[config.mk]
export PLATFORM = ihp-sg13g2
export DESIGN_NAME = router_iact_mc
export DESIGN_NICKNAME = d
export VERILOG_FILES = /design/src/rtl/router_pkg.sv /design/src/rtl/router_fifo.sv /design/src/rtl/router_iact_mc.sv
export SDC_FILE = /design/constraint.sdc
export NUM_CORES = 1
export LEC_CHECK = 0
export ABC_AREA = 0
export BUFFER_PORTS_ARGS = -buffer_cell sg13g2_buf_1
export CAP_MARGIN = 20
export CORE_ASPECT_RATIO = 1.5
export CORE_MARGIN = 20
export CORE_UTILIZATION = 45
export CTS_CLUSTER_DIAMETER = 120
export DETAILED_ROUTE_END_ITERATION = 6
export GPL_TIMING_DRIVEN = 0
export PLACE_DENSITY = 0.68
export SKIP_CTS_REPAIR_TIMING = 1
export SLEW_MARGIN = 20
export SYNTH_ARGS = -nofsm -noshare
export SYNTH_HDL_FRONTEND = slang
export SYNTH_SLANG_ARGS = --single-unit
[constraint.sdc]
create_clock -name clk -period 1.8 [get_ports clk]
set_clock_uncertainty 0.2 [all_clocks]
set_input_delay 0.18 -clock clk [delete_from_list [all_inputs] [get_ports clk]]
set_output_delay 0.18 -clock clk [all_outputs]
set_load 0.1 [all_outputs]
[src/rtl/router_pkg.sv]
// router_pkg: shared types and constants for the multicast iact router.
//   - state_e     : controller states (IDLE, RUN, DONE)
//   - GLB_RD_LAT  : iact GLB read latency in cycles (data valid 1 cycle after request)
//   - DEF_*       : default parameter values used by router_iact_mc
//   - count typedefs sized from the default FIFO depth / length width
package router_pkg;

  localparam int DEF_DATA_BITWIDTH     = 16;
  localparam int DEF_ADDR_BITWIDTH_GLB = 10;
  localparam int DEF_LEN_BITWIDTH      = 10;
  localparam int DEF_NUM_DEST          = 3;
  localparam int DEF_FIFO_DEPTH        = 4;

  localparam int GLB_RD_LAT = 1;

  typedef enum logic [1:0] {
    IDLE = 2'd0,
    RUN  = 2'd1,
    DONE = 2'd2
  } state_e;

  typedef logic [$clog2(DEF_FIFO_DEPTH)-1:0] fifo_ptr_t;
  typedef logic [$clog2(DEF_FIFO_DEPTH):0]   fifo_cnt_t;
  typedef logic [DEF_LEN_BITWIDTH-1:0]       len_cnt_t;

endpackage

[src/rtl/router_fifo.sv]
// router_fifo: synchronous FIFO, DW bits x DEPTH entries (DEPTH power of 2).
// Ports:
//   clk, rst        clock, asynchronous active-high reset (pointers/count only)
//   push_i          write push_data_i (ignored when full unless popping same cycle)
//   push_data_i     write data
//   pop_i           drop head entry (ignored when empty)
//   head_o          current head entry (stale when empty)
//   count_o         number of stored entries, 0..DEPTH
//   empty_o/full_o  occupancy flags
module router_fifo #(
  parameter int DW    = 16,
  parameter int DEPTH = 4
) (
  input  logic                       clk,
  input  logic                       rst,
  input  logic                       push_i,
  input  logic [DW-1:0]              push_data_i,
  input  logic                       pop_i,
  output logic [DW-1:0]              head_o,
  output logic [$clog2(DEPTH):0]     count_o,
  output logic                       empty_o,
  output logic                       full_o
);
  localparam int PW = $clog2(DEPTH);

  logic [DW-1:0] mem_q [DEPTH];
  logic [PW-1:0] wr_ptr_q, rd_ptr_q;
  logic [PW:0]   count_q;
  logic          do_push, do_pop;

  assign empty_o = (count_q == '0);
  assign full_o  = (count_q == (PW+1)'(DEPTH));
  assign count_o = count_q;
  assign head_o  = mem_q[rd_ptr_q];

  assign do_pop  = pop_i && !empty_o;
  // A push into a full FIFO is legal when the head leaves in the same cycle.
  assign do_push = push_i && (!full_o || do_pop);

  always_ff @(posedge clk or posedge rst) begin
    if (rst) begin
      wr_ptr_q <= '0;
      rd_ptr_q <= '0;
      count_q  <= '0;
    end else begin
      if (do_push) wr_ptr_q <= wr_ptr_q + 1'b1;
      if (do_pop)  rd_ptr_q <= rd_ptr_q + 1'b1;
      case ({do_push, do_pop})
        2'b10:   count_q <= count_q + 1'b1;
        2'b01:   count_q <= count_q - 1'b1;
        default: count_q <= count_q;
      endcase
    end
  end

  always_ff @(posedge clk) begin
    if (do_push) mem_q[wr_ptr_q] <= push_data_i;
  end

endmodule

[src/rtl/router_iact_mc.sv]
// router_iact_mc: multicast input-activation router. Streams cfg_len words
// starting at cfg_base_addr from the iact GLB to every PE column selected in
// cfg_dest_mask, through a prefetch FIFO that hides the GLB read latency.
// Ports:
//   clk, reset           clock, asynchronous active-high reset
//   load_spad_ctrl       start pulse, cfg_* sampled on the same edge (ignored while busy)
//   cfg_base_addr/len/dest_mask   transfer configuration
//   read_req_glb_iact, r_addr_glb_iact, r_data_glb_iact   GLB read port
//   w_data_spad          word to scratchpads (FIFO head, holds last value when empty)
//   load_en_spad         per-destination write strobe
//   spad_ready           per-destination ready
//   busy, load_done      status; load_done is a 1-cycle pulse after the last word
//   w_zero_flag          only with IACT_ZERO_FLAG_EN defined: strobe carries a zero word
//   dbg_state            controller state, for observation
// Build option: define IACT_ZERO_FLAG_EN to add the w_zero_flag output.
module router_iact_mc
  import router_pkg::*;
#(
  parameter int DATA_BITWIDTH     = DEF_DATA_BITWIDTH,
  parameter int ADDR_BITWIDTH_GLB = DEF_ADDR_BITWIDTH_GLB,
  parameter int LEN_BITWIDTH      = DEF_LEN_BITWIDTH,
  parameter int NUM_DEST          = DEF_NUM_DEST,
  parameter int FIFO_DEPTH        = DEF_FIFO_DEPTH
) (
  input  logic                         clk,
  input  logic                         reset,
  input  logic                         load_spad_ctrl,
  input  logic [ADDR_BITWIDTH_GLB-1:0] cfg_base_addr,
  input  logic [LEN_BITWIDTH-1:0]      cfg_len,
  input  logic [NUM_DEST-1:0]          cfg_dest_mask,
  output logic                         read_req_glb_iact,
  output logic [ADDR_BITWIDTH_GLB-1:0] r_addr_glb_iact,
  input  logic [DATA_BITWIDTH-1:0]     r_data_glb_iact,
  output logic [DATA_BITWIDTH-1:0]     w_data_spad,
  output logic [NUM_DEST-1:0]          load_en_spad,
  input  logic [NUM_DEST-1:0]          spad_ready,
  output logic                         busy,
  output logic                         load_done,
`ifdef IACT_ZERO_FLAG_EN
  output logic                         w_zero_flag,
`endif
  output state_e                       dbg_state
);
  localparam int CNT_W = $clog2(FIFO_DEPTH) + 1;

  state_e                       state_q, state_d;
  logic [ADDR_BITWIDTH_GLB-1:0] base_q;
  logic [LEN_BITWIDTH-1:0]      len_q;
  logic [LEN_BITWIDTH-1:0]      issued_q, issued_d;
  logic [LEN_BITWIDTH-1:0]      delivered_q, delivered_d;
  logic [NUM_DEST-1:0]          mask_q;
  logic [GLB_RD_LAT-1:0]        infl_q;
  logic [DATA_BITWIDTH-1:0]     last_q;
  logic [DATA_BITWIDTH-1:0]     fifo_head;
  logic [CNT_W-1:0]             fifo_count;
  logic                         fifo_empty, fifo_full;
  logic                         start_ok, fire;

  assign start_ok = (state_q == IDLE) && load_spad_ctrl;

  // Only request when the FIFO has room for everything already in flight
  // plus this word; the full check is a redundant guard.
  assign read_req_glb_iact = (state_q == RUN) && (issued_q < len_q) && !fifo_full &&
                             ((int'(fifo_count) + $countones(infl_q)) < FIFO_DEPTH);
  assign r_addr_glb_iact   = base_q + ADDR_BITWIDTH_GLB'(issued_q);

  // Scratchpad handshake: a word transfers (fire) when the FIFO holds a word
  // (valid) and every destination in the mask is ready in the same cycle;
  // unselected destinations never stall. All selected columns see the word on
  // one cycle, so a word is either taken by all of them or by none.
  assign fire         = (state_q == RUN) && !fifo_empty && (&(spad_ready | ~mask_q));
  assign load_en_spad = {NUM_DEST{fire}} & mask_q;
  assign w_data_spad  = fifo_empty ? last_q : fifo_head;

`ifdef IACT_ZERO_FLAG_EN
  assign w_zero_flag = fire && (w_data_spad == '0);
`endif

  assign busy      = (state_q != IDLE);
  assign load_done = (state_q == DONE);
  assign dbg_state = state_q;

  router_fifo #(
    .DW    (DATA_BITWIDTH),
    .DEPTH (FIFO_DEPTH)
  ) u_fifo (
    .clk         (clk),
    .rst         (reset),
    .push_i      (infl_q[GLB_RD_LAT-1]),
    .push_data_i (r_data_glb_iact),
    .pop_i       (fire),
    .head_o      (fifo_head),
    .count_o     (fifo_count),
    .empty_o     (fifo_empty),
    .full_o      (fifo_full)
  );

  always_comb begin
    state_d     = state_q;
    issued_d    = issued_q;
    delivered_d = delivered_q;
    case (state_q)
      IDLE: begin
        if (load_spad_ctrl) begin
          state_d     = (cfg_len == '0) ? DONE : RUN;
          issued_d    = '0;
          delivered_d = '0;
        end
      end
      RUN: begin
        if (read_req_glb_iact) issued_d = issued_q + 1'b1;
        if (fire) begin
          delivered_d = delivered_q + 1'b1;
          // Leave on the last fire so load_done follows it by one cycle.
          if (delivered_q == len_q - 1'b1) state_d = DONE;
        end
      end
      DONE:    state_d = IDLE;
      default: state_d = IDLE;
    endcase
  end

  always_ff @(posedge clk or posedge reset) begin
    if (reset) begin
      state_q     <= IDLE;
      issued_q    <= '0;
      delivered_q <= '0;
      base_q      <= '0;
      len_q       <= '0;
      mask_q      <= '0;
      infl_q      <= '0;
      last_q      <= '0;
    end else begin
      state_q     <= state_d;
      issued_q    <= issued_d;
      delivered_q <= delivered_d;
      // Shift register of outstanding GLB reads; the oldest bit marks data arriving now.
      infl_q      <= GLB_RD_LAT'({infl_q, read_req_glb_iact});
      if (!fifo_empty) last_q <= fifo_head;
      if (start_ok) begin
        base_q <= cfg_base_addr;
        len_q  <= cfg_len;
        mask_q <= cfg_dest_mask;
      end
    end
  end

endmodule

# After elaboration in Yosys (flattened, before gate mapping)
# Memories as Yosys holds them, arrays and structs flattened.
# Cells that the tools add are included.
[totals]
mem_count = 1
reg_bits = 69
out_inout_bits = 34
ram_bits = 64
[memory_table]
columns = ["memory", "words", "width", "rd", "rd_ports_with_merged_regs", "write_ports", "line_no", "rtl"]
rows = [
  ["u_fifo.mem_q", 4, 16, 1, 0, 1, "router_fifo.sv:26", "logic [DW-1:0] mem_q [DEPTH];"],
]
[op_classes]
n_lt_le_gt_ge = 2
n_bitwise = 3
eq_ne = 10
mux = 14
n_addsub = 9
reduce_logical = 21
[ops]
columns = ["op", "n"]
rows = [
  ["10-bit case mux with 2 select lines", 2],
  ["10-bit two-way mux", 3],
  ["10-bit by 1-bit adder with 10-bit output (second input constant)", 2],
  ["16-bit two-way mux", 1],
  ["3-bit AND reduction", 4],
  ["10-bit adder", 1],
  ["10-bit == test", 1],
  ["10-bit logical NOT", 1],
  ["10-bit less-than comparator", 1],
  ["10-bit by 1-bit subtractor with 10-bit output (second input constant)", 1],
  ["1-bit logical AND", 8],
  ["2-bit two-way mux", 4],
  ["2-bit inequality test (second input constant)", 3],
  ["3-bit case mux with 2 select lines", 1],
  ["2-bit nonzero test", 3],
  ["2-bit by 1-bit adder with 2-bit output (second input constant)", 2],
  ["3-bit by 1-bit adder with 4-bit output", 1],
  ["2-bit by 1-bit == test with 1-bit output (second input constant)", 2],
  ["2-bit == test (second input constant)", 2],
  ["4-bit by 3-bit less-than comparator with 1-bit output (second input constant)", 1],
  ["2-bit case mux with 2 select lines", 1],
  ["3-bit by 1-bit adder with 3-bit output (second input constant)", 1],
  ["3-bit AND", 1],
  ["3-bit == test (second input constant)", 1],
  ["other kinds (9)", 11],
]

# Depth between registers and ports, before layout
# Gate-level depths: netlist of the first run.
[depth]
depth_word = 9
depth_mapped = 10
depth_no_buf = 7

# By module
# From an unflattened synthesis of the first run, not the netlist that was laid out.
[unflattened]
cells_unflattened = 542
hier_area_um2 = 12071.1
[by_module_without_submodules]
columns = ["mod", "area_per_inst_um2", "instances", "cells_per_inst"]
rows = [
  ["router_iact_mc", 6099.9, 1, 338],
  ["router_fifo", 5971.2, 1, 204],
]

# Worst setup path before layout of the first run
# Ideal clock, no wire load.
[synth_path]
kind = "reg2out"
from = "register issued_q[0]"
to = "output r_addr_glb_iact[9]"
path_slack_ns = -0.646
t_arrival_ns = 2.066
t_required_ns = 1.420
stages_incl_launch_ff = 8
path_cell_list = "dfrbpq_1 buf_4 a22oi_1 o21ai_1 nand3_1 a21oi_2 a21oi_1 nor4_1"
[synth_between]
elab_chain_cells = 1
[synth_rtl]
columns = ["item", "line_no", "rtl"]
rows = [
  ["from (decl)", "router_iact_mc.sv:49", "logic [LEN_BITWIDTH-1:0] issued_q, issued_d;"],
  ["from (signal assigned)", "router_iact_mc.sv:135", "issued_q <= issued_d;"],
  ["10-bit adder", "router_iact_mc.sv:65", "assign r_addr_glb_iact = base_q + ADDR_BITWIDTH_GLB'(issued_q);"],
  ["to (decl)", "router_iact_mc.sv:32", "output logic [ADDR_BITWIDTH_GLB-1:0] r_addr_glb_iact,"],
]
# Every way passes these cells.

# Final worst setup path of the first run
[layout_path]
from = "register issued_q[1]"
to = "output r_addr_glb_iact[8]"
# The elaborated chain is that of the path after synthesis.

==> summary.md, run 1 <==
| Metric | Value |
|---|---|
| Outcome | `finished, violations left` |
| Top FF cell, synth | `dfrbpq_1` |
| Worst EP required | `1420 ps` |
| Area Growth Syn to Fin | `38.0%` |
| Die width | `175 um` |
| Share of layout cells above drive strength 1 | `18.7%` |
| NumNets Final | `940` |
| Full die area | `42,600 um^2` |
| Initial antenna violation count | `0` |
| Seq cells post-synth | `133` |
| Total global routing overflow | `0` |
| Worst-margin pin slew | `432 ps` |
| Max cap viols | `0` |
| Clk Latency, worst-skew pair | `370 ps` |
| CTS H-tree depth | `5` |
| Initial core utilization | `46.6%` |
| Synth unique cells | `37` |
| Core area | `26,500 um^2` |
| Root Driver | `buf_8` |
| Routed length on Metal3 | `9580 um` |
| Register area share after synthesis | `52.8%` |
| Yosys top cell by area | `dfrbpq_1` |
| Metal2 WL | `15,300 um` |
| Via density | `5.92` |
| Largest net degree at the start of global routing | `17` |
| # setup viols final | `29` |
| Tapcells | `0` |
| 1st-iter DRT viols | `268` |
| Fin Setup TNS | `-2850 ps` |
| Routed Antenna Nets | `0` |
| Ant. Diodes | `0` |
| CTS tree | `done` |
| Routed vias | `5,317` |
| Number of global-route vias before repair | `5,080` |
| Setup CP Type | `reg2out` |
| CP max FO | `5` |
| Die Y | `243 um` |
| Mapped Area | `12,300 um^2` |
| Worst-case clock buffer depth | `3` |
| Tot GR Track Use | `7.85%` |
| GP Congestion | `0.519` |
| Critical hold path startpoint | `spad_ready[1]` |
| Io pins | `79` |
| Yosys top cell area share | `52.8%` |
| TritonCTS buffer count | `49` |
| CP startpoint kind | `register` |
| Max-fanout violation count | `1` |
| Per-cell routed wire length | `28.8 um` |
| Clock sink total | `133` |
| Critical path capture point type | `output port` |
| Most frequent cell after synthesis | `dfrbpq_1` |
| Data arrival, critical path | `1750 ps` |
| WL final | `25,900 um` |
| Final Max Tran Viols | `0` |
| Final worst slack | `-332 ps` |
| Final Hold Fails | `0` |
| Row count | `52` |
| DP Wirelength | `18,400 um` |
| Fin crit share | `118%` |
| Post-route minimum period | `2130 ps` |
| Syn Inst Count | `586` |
| Worst Setup SP | `issued_q[1]` |
| Port Buf Inserts | `78` |
| Largest cells by area after synthesis | `dfrbpq_1 (53%), mux2_1 (13%), mux4_1 (4.9%)` |
| Clock-pin slew on the worst setup and hold paths | `20 ps` |
| Crit Reg-Reg Startpoint | `issued_q[7]` |
| Hold Crit Class | `in2reg` |
| RSZ-0062 raised after global routing | `yes` |
| Yosys warning count | `1` |
| Worst slack, placed | `-551 ps` |
| First-pass GRT wire length | `37,200 um` |
| DRC errors left | `0` |
| FMAX | `0.469 GHz` |
| Slew margin rel. | `82.8%` |
| Failing checks | `fanout limit, setup timing` |
| Top post-synthesis cells by count | `dfrbpq_1 (133), mux2_1 (91), o21ai_1 (41)` |
| Metal4 wire len | `936 um` |
| Final Util | `64.3%` |
| DR pass1 iterations | `5` |
| Post-Syn Area per Cell | `21.1 um^2` |
## state kept, by name (all words and copies together), names as in the netlist, 2 cells and up
| signal | cells |
|---|---|
| dbg_state | 2 |
| delivered_q | 10 |
| base_q | 10 |
| u_fifo.count_o | 3 |
| u_fifo.wr_ptr_q | 2 |
| len_q | 10 |
| last_q | 16 |
| u_fifo.rd_ptr_q | 2 |
| u_fifo.mem_q | 64 |
| mask_q | 3 |
| issued_q | 10 |
## cell usage in the layout (no fill, tap or decap), types with 5 or more instances in the layout
master,instances
inv_1,27
buf_2,21
xor2_1,14
o21ai_1,41
nor2_1,37
dlygate4sd3_1,40
tiehi,64
nand3_1,24
buf_1,115
a21oi_1,16
mux2_1,89
or2_1,5
nor3_2,6
a22oi_1,10
mux4_1,16
mux2_2,8
dfrbpq_2,8
xnor2_1,25
buf_4,21
nand2b_1,12
nand2_1,27
buf_8,60
nor2b_1,10
buf_16,29
nor3_1,7
dfrbpq_1,125
## worst max-delay path: stages (launching register included)
cell and delay (ps):
dfrbpq_2 190, buf_8 80, buf_16 60, a22oi_1 90, o21ai_1 160, nand3_1 170, a21oi_2 180, a21o_1 150
o21ai_1 60, xnor2_1 120, buf_8 140
## layer usage
metal | global-route usage (%) | share of wire, % | up-vias
Metal2 | 22.1 | 59 | 2428
Metal3 | 10.5 | 37 | 152
Metal1 | - | - | 2735
Metal4 | 0.268 | 3.6 | 2
Metal5 | 0 | 0.13 | -
## layout make-up
| type | count | area (um^2) |
|---|---|---|
| clock inverter | 5 | 27.2 |
| sequential | 133 | 6530 |
| inverter | 22 | 120 |
| clock buffer | 49 | 1500 |
| multi-input combinational | 388 | 5180 |
| buffer | 39 | 720 |
| timing repair buffer | 198 | 2490 |
| fill | 1212 | 9470 |
| tie | 64 | 464 |
## metrics by stage
step | std cells | hold slack, ps | instance area, um^2
3_3_place_gp | 727 | 108 | 13500
6_report | 898 | 106 | 17000
2_1_floorplan | 649 | 75.6 | 12900
3_5_place_dp | 762 | 109 | 13700
5_1_grt | 898 | 105 | 17000
4_1_cts | 816 | -241 | 15300
## cell families (layout without fill, tap and decap cells)
kind of cell              after synthesis  count (layout)  synth area share [%]
other                                   1              64                0.0588
DFF                                   133             133                  52.8
muxes                                 113             113                  19.3
xor gates and xnor gates               39              39                  4.58
buffers and inverters                  64             313                  5.70
and+or+nand+nor                       159             159                  11.5
AOI/OAI and AO/OA                      77              77                  6.11
## path summary, 6_finish.rpt
kind                                       to  depth (start not counted)  slack (ps)
max                        r_addr_glb_iact[8]                         10        -330
min                            delivered_q[4]                          7         110
max reg2reg                       issued_q[9]                         12         -70
min reg2reg                 u_fifo.count_o[2]                          1         110
max in group asynchronous      delivered_q[7]                          6         690
min in group asynchronous           last_q[5]                          4         140
Power of run 1 is not shown: default switching activity piles up to over one toggle a cycle in this logic, so the estimate is an artifact.
==> run 2: changes to the inputs <==
Settings changed: SYNTH_HIERARCHICAL set to 1.
==> run 2 against run 1 <==
The run still ends with fanout limit, setup timing unresolved; first-iteration DRC count grew 15%; sequential share of layout area shrank 0.46 points; critical path type unchanged; clock-buffer cell count is the same; global-route usage shrank 0.19 points; critical path depth grew 2; via count shrank 1.4%.
==> summary.md, run 2 <==
| Metric | Value |
|---|---|
| Outcome | `finished, violations left (unchanged)` |
| Failing checks | `fanout limit, setup timing (unchanged)` |
| DR pass1 iterations | `5 (unchanged)` |
| Fin Setup TNS | `-6370 ps (was -2850 ps)` |
| Routed vias | `5,240 (was 5,317)` |
| Final worst slack | `-566 ps (was -332 ps)` |
| Max-fanout violation count | `1 (unchanged)` |
| Metal4 wire len | `1020 um (was 936 um)` |
| Worst EP required | `1420 ps (about the same)` |
| Ant. Diodes | `0 (unchanged)` |
| Die Y | `241 um (was 243 um)` |
| First-pass GRT wire length | `35,800 um (was 37,200 um)` |
| Metal2 WL | `15,000 um (was 15,300 um)` |
| Via density | `6.07 (was 5.92)` |
| Synth unique cells | `36 (was 37)` |
| Post-synthesis mux area share | `20.5% (was 19.3%)` |
| Post-route minimum period | `2370 ps (was 2130 ps)` |
| Top FF cell, synth | `dfrbpq_1 (unchanged)` |
| Hold Crit Class | `in2async (was in2reg)` |
| Slew margin rel. | `82.8% (about the same)` |
| Largest net degree at the start of global routing | `17 (unchanged)` |
| TritonCTS buffer count | `49 (unchanged)` |
| RSZ-0062 raised after global routing | `yes (unchanged)` |
| DP Wirelength | `17,600 um (was 18,400 um)` |
| FMAX | `0.423 GHz (was 0.469 GHz)` |
| Max cap viols | `0 (unchanged)` |
| Yosys top cell by area | `dfrbpq_1 (unchanged)` |
| Share of layout cells above drive strength 1 | `21.0% (was 18.7%)` |
| Clk Latency, worst-skew pair | `370 ps (about the same)` |
| Simple-Gate Fraction of Synth Area | `11.2% (was 11.5%)` |
| Root Driver | `buf_8 (unchanged)` |
| Mapped Area | `12,100 um^2 (was 12,300 um^2)` |
| Worst-margin pin slew | `431 ps (was 432 ps)` |
| Total global routing overflow | `0 (unchanged)` |
| CP max FO | `4 (was 5)` |
| Register area share after synthesis | `54.0% (was 52.8%)` |
| WL final | `25,900 um (about the same)` |
| Most common cell after layout, fill and taps aside | `dfrbpq_1 (unchanged)` |
| Io pins | `79 (unchanged)` |
| Full die area | `41,800 um^2 (was 42,600 um^2)` |
| Fin crit share | `131% (was 118%)` |
| Most flop-heavy register | `u_fifo/mem_q (was u_fifo.mem_q)` |
| Initial core utilization | `46.0% (was 46.6%)` |
| NumNets Final | `905 (was 940)` |
| Largest cells by area after synthesis | `dfrbpq_1 (54%), mux2_1 (14%), mux4_1 (5.1%) (was dfrbpq_1 (53%), mux2_1 (13%), mux4_1 (4.9%))` |
| Max reg flops | `64 (unchanged)` |
| Tapcells | `0 (unchanged)` |
| Tot GR Track Use | `7.66% (was 7.85%)` |
| Die width | `174 um (was 175 um)` |
| Port Buf Inserts | `78 (unchanged)` |
| Initial antenna violation count | `0 (unchanged)` |
| Most frequent cell after synthesis | `dfrbpq_1 (unchanged)` |
| Per-cell routed wire length | `30.1 um (was 28.8 um)` |
| Seq cells post-synth | `133 (unchanged)` |
| Setup CP Type | `reg2out (unchanged)` |
| Row count | `52 (unchanged)` |
| Routed length on Metal3 | `9880 um (was 9580 um)` |
| Post-synthesis compound-gate area fraction | `4.01% (was 6.11%)` |
| Largest family of logic cells by synthesized area | `multiplexers (unchanged)` |
| Final Max Tran Viols | `0 (unchanged)` |
| 1st-iter DRT viols | `308 (was 268)` |
| Core area | `26,200 um^2 (was 26,500 um^2)` |
| DRC errors left | `0 (unchanged)` |
| Yosys top cell area share | `54.0% (was 52.8%)` |
| GP Congestion | `0.552 (was 0.519)` |
| Yosys warning count | `4 (was 1)` |
| CP startpoint kind | `register (unchanged)` |
| Worst R2R Path Depth | `15 (was 12)` |
| Worst-case clock buffer depth | `3 (unchanged)` |
| Critical path capture point type | `output port (unchanged)` |
| # setup viols final | `76 (was 29)` |
| Post-Syn Area per Cell | `22.3 um^2 (was 21.1 um^2)` |
| CTS H-tree depth | `5 (unchanged)` |
| Final Hold Fails | `0 (unchanged)` |
| Clock sink total | `133 (unchanged)` |
| Syn Inst Count | `542 (was 586)` |
| Biggest regs | `u_fifo/mem_q (64), last_q (16) (was u_fifo.mem_q (64), last_q (16))` |
| Top post-synthesis cells by count | `dfrbpq_1 (133), mux2_1 (96), nor2_1 (35) (was dfrbpq_1 (133), mux2_1 (91), o21ai_1 (41))` |
| Post-synthesis xor/xnor area fraction | `5.77% (was 4.58%)` |
| Number of global-route vias before repair | `4,981 (was 5,080)` |
| Data arrival, critical path | `1990 ps (was 1750 ps)` |
| Area Growth Syn to Fin | `43.1% (was 38.0%)` |
| Final Util | `65.9% (was 64.3%)` |
| Routed Antenna Nets | `0 (unchanged)` |
| Commonest cells after routing, fill and taps aside | `dfrbpq_1 (119), buf_1 (108), mux2_1 (94), buf_8 (72), tiehi (64) (was dfrbpq_1 (125), buf_1 (115), mux2_1 (89), tiehi (64), buf_8 (60))` |
| CTS tree | `done (unchanged)` |
| Clock-pin slew on the worst setup and hold paths | `30 ps (was 20 ps)` |
[run 2: cell count changes after synthesis, moves of 4 or more]
| cell | before | now |
|---|---|---|
| nand2_1 | 28 | 23 |
| mux2_1 | 91 | 96 |
| xor2_1 | 14 | 18 |
| buf_4 | 10 | 2 |
| o21ai_1 | 41 | 27 |
| nand3b_1 | 0 | 5 |
| a22oi_1 | 10 | 2 |
| nand3_1 | 24 | 16 |
| buf_1 | 14 | 7 |
| xnor2_1 | 25 | 30 |
[run 2: final timing paths]
kind / start / end / slack [ps]
min reg2reg: u_fifo/mem_q[1][5] / u_fifo/mem_q[1][5] / 120
min: reset / u_fifo/rd_ptr_q[0] / 7
max reg2reg: u_fifo/count_o[1] / u_fifo/mem_q[3][12] / -170
max in group asynchronous: reset / delivered_q[1] / 700
max: issued_q[2] / r_addr_glb_iact[9] / -570
min in group clk: u_fifo/mem_q[1][5] / u_fifo/mem_q[1][5] / 120
[run 2: critical path, stage by stage (launching register included)]
cell and delay [ps]:
dfrbpq_2 190, buf_8 80, and2_2 110, a21oi_2 40, o21ai_1 40, buf_2 110, a221oi_1 100, nor4_2 240
a21oi_2 150, nor4_2 180, nor3_2 80, xnor2_1 160, buf_8 160
[run 2: cells by family (layout without fill, tap and decap cells)]
family                 Yosys count  count (layout)
multiplexers                   118             118
XOR/XNOR                        48              48
flip-flops                     133             133
buffers and inverters           46             304
AO/OA/AOI/OAI                   50              50
other                            1              64
AND/OR/NAND/NOR                146             146
[run 2: layout make-up]
class	instances	area [um^2]
Buffer	22	519
Clock buffer	49	1500
Clock inverter	5	27.2
Fill cell	1149	8950
Inverter	21	114
Multi-Input combinational cell	362	5140
Sequential cell	133	6540
Tie cell	64	464
Timing Repair Buffer	207	2960
[run 2: stage by stage]
stage | area [um^2] | std cells | hold slack, ps | setup slack, ps
global placement | 13200 | 683 | 91.4 | -503
finish | 17300 | 863 | 6.74 | -566
global route | 17300 | 863 | 7.74 | -679
detailed placement | 13400 | 714 | 108 | -1140
floorplan | 12600 | 605 | 75.6 | -330
CTS | 14900 | 768 | -238 | -1160
[run 2: metal layers]
| layer | vias to the layer above | global-route usage (%) | part of all wire, % |
|---|---|---|---|
| Metal3 | 175 | 10.8 | 38 |
| Metal5 | - | 0 | 0 |
| Metal1 | 2610 | - | - |
| Metal4 | 0 | 0 | 3.9 |
| Metal2 | 2455 | 21.1 | 58 |
Power of run 2 is left out for the same reason.
==> run 3: changes to the inputs <==
Settings changed: REMOVE_ABC_BUFFERS set to 1.
==> run 3 against run 2 <==
Global-route usage down 0.12 points; core utilization is 4.3 points lower; first-iteration DRC count decreased by 5.5%; die area unchanged; the run still ends with fanout limit, setup timing unresolved; fmax decreased by 0.14%; flip-flop and latch count unchanged; wire length down 5.2%; sequential share of layout area up 2.7 points; largest cell class unchanged.
==> summary.md, run 3 (synthesis gave the netlist of run 2 again) <==
| Metric | Value |
|---|---|
| Total global routing overflow | `0 (unchanged)` |
| Max cap viols | `0 (unchanged)` |
| Routed Antenna Nets | `0 (unchanged)` |
| Cell family with the largest share of critical-path delay | `simple AND/OR/NAND/NOR gates (unchanged)` |
| FMAX | `0.422 GHz (was 0.423 GHz)` |
| Clk Latency, worst-skew pair | `370 ps (about the same)` |
| Setup CP Type | `reg2out (unchanged)` |
| Crit Reg-Reg Startpoint | `issued_q[1] (was u_fifo/count_o[1])` |
| Post-route minimum period | `2370 ps (about the same)` |
| Worst-margin pin slew | `430 ps (was 431 ps)` |
| Die width | `174 um (unchanged)` |
| DR pass1 iterations | `4 (was 5)` |
| Failing checks | `fanout limit, setup timing (unchanged)` |
| Critical path capture point type | `output port (unchanged)` |
| Io pins | `79 (unchanged)` |
| Slowest stage delay, CP | `240 ps (about the same)` |
| Worst-case clock buffer depth | `3 (unchanged)` |
| DRC errors left | `0 (unchanged)` |
| Outcome | `finished, violations left (unchanged)` |
| NumNets Final | `867 (was 905)` |
| Data arrival, critical path | `1990 ps (about the same)` |
| Final Hold Fails | `0 (unchanged)` |
| Share of layout cells above drive strength 1 | `19.6% (was 21.0%)` |
| Max layer used | `Metal4 (unchanged)` |
| # setup viols final | `9 (was 76)` |
| CP bufs+invs | `2 (was 3)` |
| CTS tree | `done (unchanged)` |
| Commonest cells after routing, fill and taps aside | `dfrbpq_1 (117), mux2_1 (95), buf_1 (93), tiehi (64), buf_8 (53) (was dfrbpq_1 (119), buf_1 (108), mux2_1 (94), buf_8 (72), tiehi (64))` |
| DP Wirelength | `17,000 um (was 17,600 um)` |
| Crit path cell chain | `buf_8 -> o21ai_1 -> nor3_1 -> nand2b_2 -> a221oi_1 -> nor4_2 -> a21oi_2 -> nor4_2 -> nor3_2 -> xnor2_1 -> buf_8 (was buf_8 -> and2_2 -> a21oi_2 -> o21ai_1 -> buf_2 -> a221oi_1 -> nor4_2 -> a21oi_2 -> nor4_2 -> nor3_2 -> xnor2_1 -> buf_8)` |
| Core area | `26,200 um^2 (unchanged)` |
| Full die area | `41,800 um^2 (unchanged)` |
| CP startpoint kind | `register (unchanged)` |
| First-pass GRT wire length | `35,200 um (was 35,800 um)` |
| Initial core utilization | `46.0% (unchanged)` |
| Via density | `6.04 (was 6.07)` |
| Row count | `52 (unchanged)` |
| Routed vias | `4,982 (was 5,240)` |
| WL final | `24,600 um (was 25,900 um)` |
| Slowest CP cell | `nor4_2 (unchanged)` |
| Area Growth Syn to Fin | `33.8% (was 43.1%)` |
| Final worst slack | `-569 ps (was -566 ps)` |
| Largest net degree at the start of global routing | `17 (unchanged)` |
| Per-cell routed wire length | `29.8 um (was 30.1 um)` |
| Tapcells | `0 (unchanged)` |
| Final Util | `61.6% (was 65.9%)` |
| Register Area | `6540 um^2 (about the same)` |
| RSZ-0062 raised after global routing | `yes (unchanged)` |
| Fill count | `1,231 (was 1,149)` |
| CTS H-tree depth | `5 (unchanged)` |
| Most common cell after layout, fill and taps aside | `dfrbpq_1 (unchanged)` |
| Max reg flops | `64 (unchanged)` |
| Tot GR Track Use | `7.54% (was 7.66%)` |
| Die Y | `241 um (unchanged)` |
| 1st-iter DRT viols | `291 (was 308)` |
| TritonCTS buffer count | `49 (unchanged)` |
| Final Max Tran Viols | `0 (unchanged)` |
| Slew margin rel. | `82.9% (was 82.8%)` |
| Worst EP required | `1420 ps (about the same)` |
| Number of global-route vias before repair | `4,849 (was 4,981)` |
| GP Congestion | `0.555 (was 0.552)` |
| Multi-input logic area | `5140 um^2 (about the same)` |
| Hold Crit Class | `in2async (unchanged)` |
| Fin crit share | `132% (was 131%)` |
| Root Driver | `buf_8 (unchanged)` |
| CP max FO | `4 (unchanged)` |
| Biggest regs | `u_fifo/mem_q (64), last_q (16) (unchanged)` |
| Initial antenna violation count | `0 (unchanged)` |
| Metal2 WL | `13,700 um (was 15,000 um)` |
| Max-fanout violation count | `1 (unchanged)` |
| Worst Setup SP | `issued_q[2] (unchanged)` |
| Ant. Diodes | `0 (unchanged)` |
| Metal4 wire len | `989 um (was 1020 um)` |
| Clock sink total | `133 (unchanged)` |
| Most flop-heavy register | `u_fifo/mem_q (unchanged)` |
| Clock-pin slew on the worst setup and hold paths | `30 ps (about the same)` |
| Port Buf Inserts | `78 (unchanged)` |
| Routed length on Metal3 | `9850 um (was 9880 um)` |
[run 3: worst paths after layout]
check	slack (ps)	endpoint	depth (start not counted)
worst max-delay path	-570	r_addr_glb_iact[9]	11
min in group clk	110	delivered_q[9]	1
max in group asynchronous	690	delivered_q[2]	5
worst min register to register	110	delivered_q[9]	1
worst min-delay path	6	u_fifo/rd_ptr_q[1]	2
worst max register to register	-100	issued_q[6]	12
[run 3: stage by stage]
stage	setup WS (ps)	std cells	cell area, um^2	TNS, ps	hold WS (ps)
floorplan	-1270	580	12100	-86860	75.6
global placement	-2730	658	12700	-245740	88.8
detailed placement	-512	698	12900	-41550	103
CTS	-905	752	14500	-53250	-224
global route	-716	825	16100	-3700	22.6
finish	-569	825	16100	-2260	5.51
[run 3: layout make-up]
cell class | count | area share [%]
clock buffer | 49 | 9.32
tie | 64 | 2.88
timing repair buffer | 191 | 14.5
sequential | 133 | 40.5
inverter | 21 | 0.719
clock inverter | 5 | 0.169
multi-input combinational | 362 | 31.9
[run 3: routing by layer]
metal,global-route usage (%),vias up
Metal3,10.9,124
Metal5,0,-
Metal1,-,2547
Metal4,0.207,0
Metal2,20.2,2311
Power of run 3 is left out for the same reason.
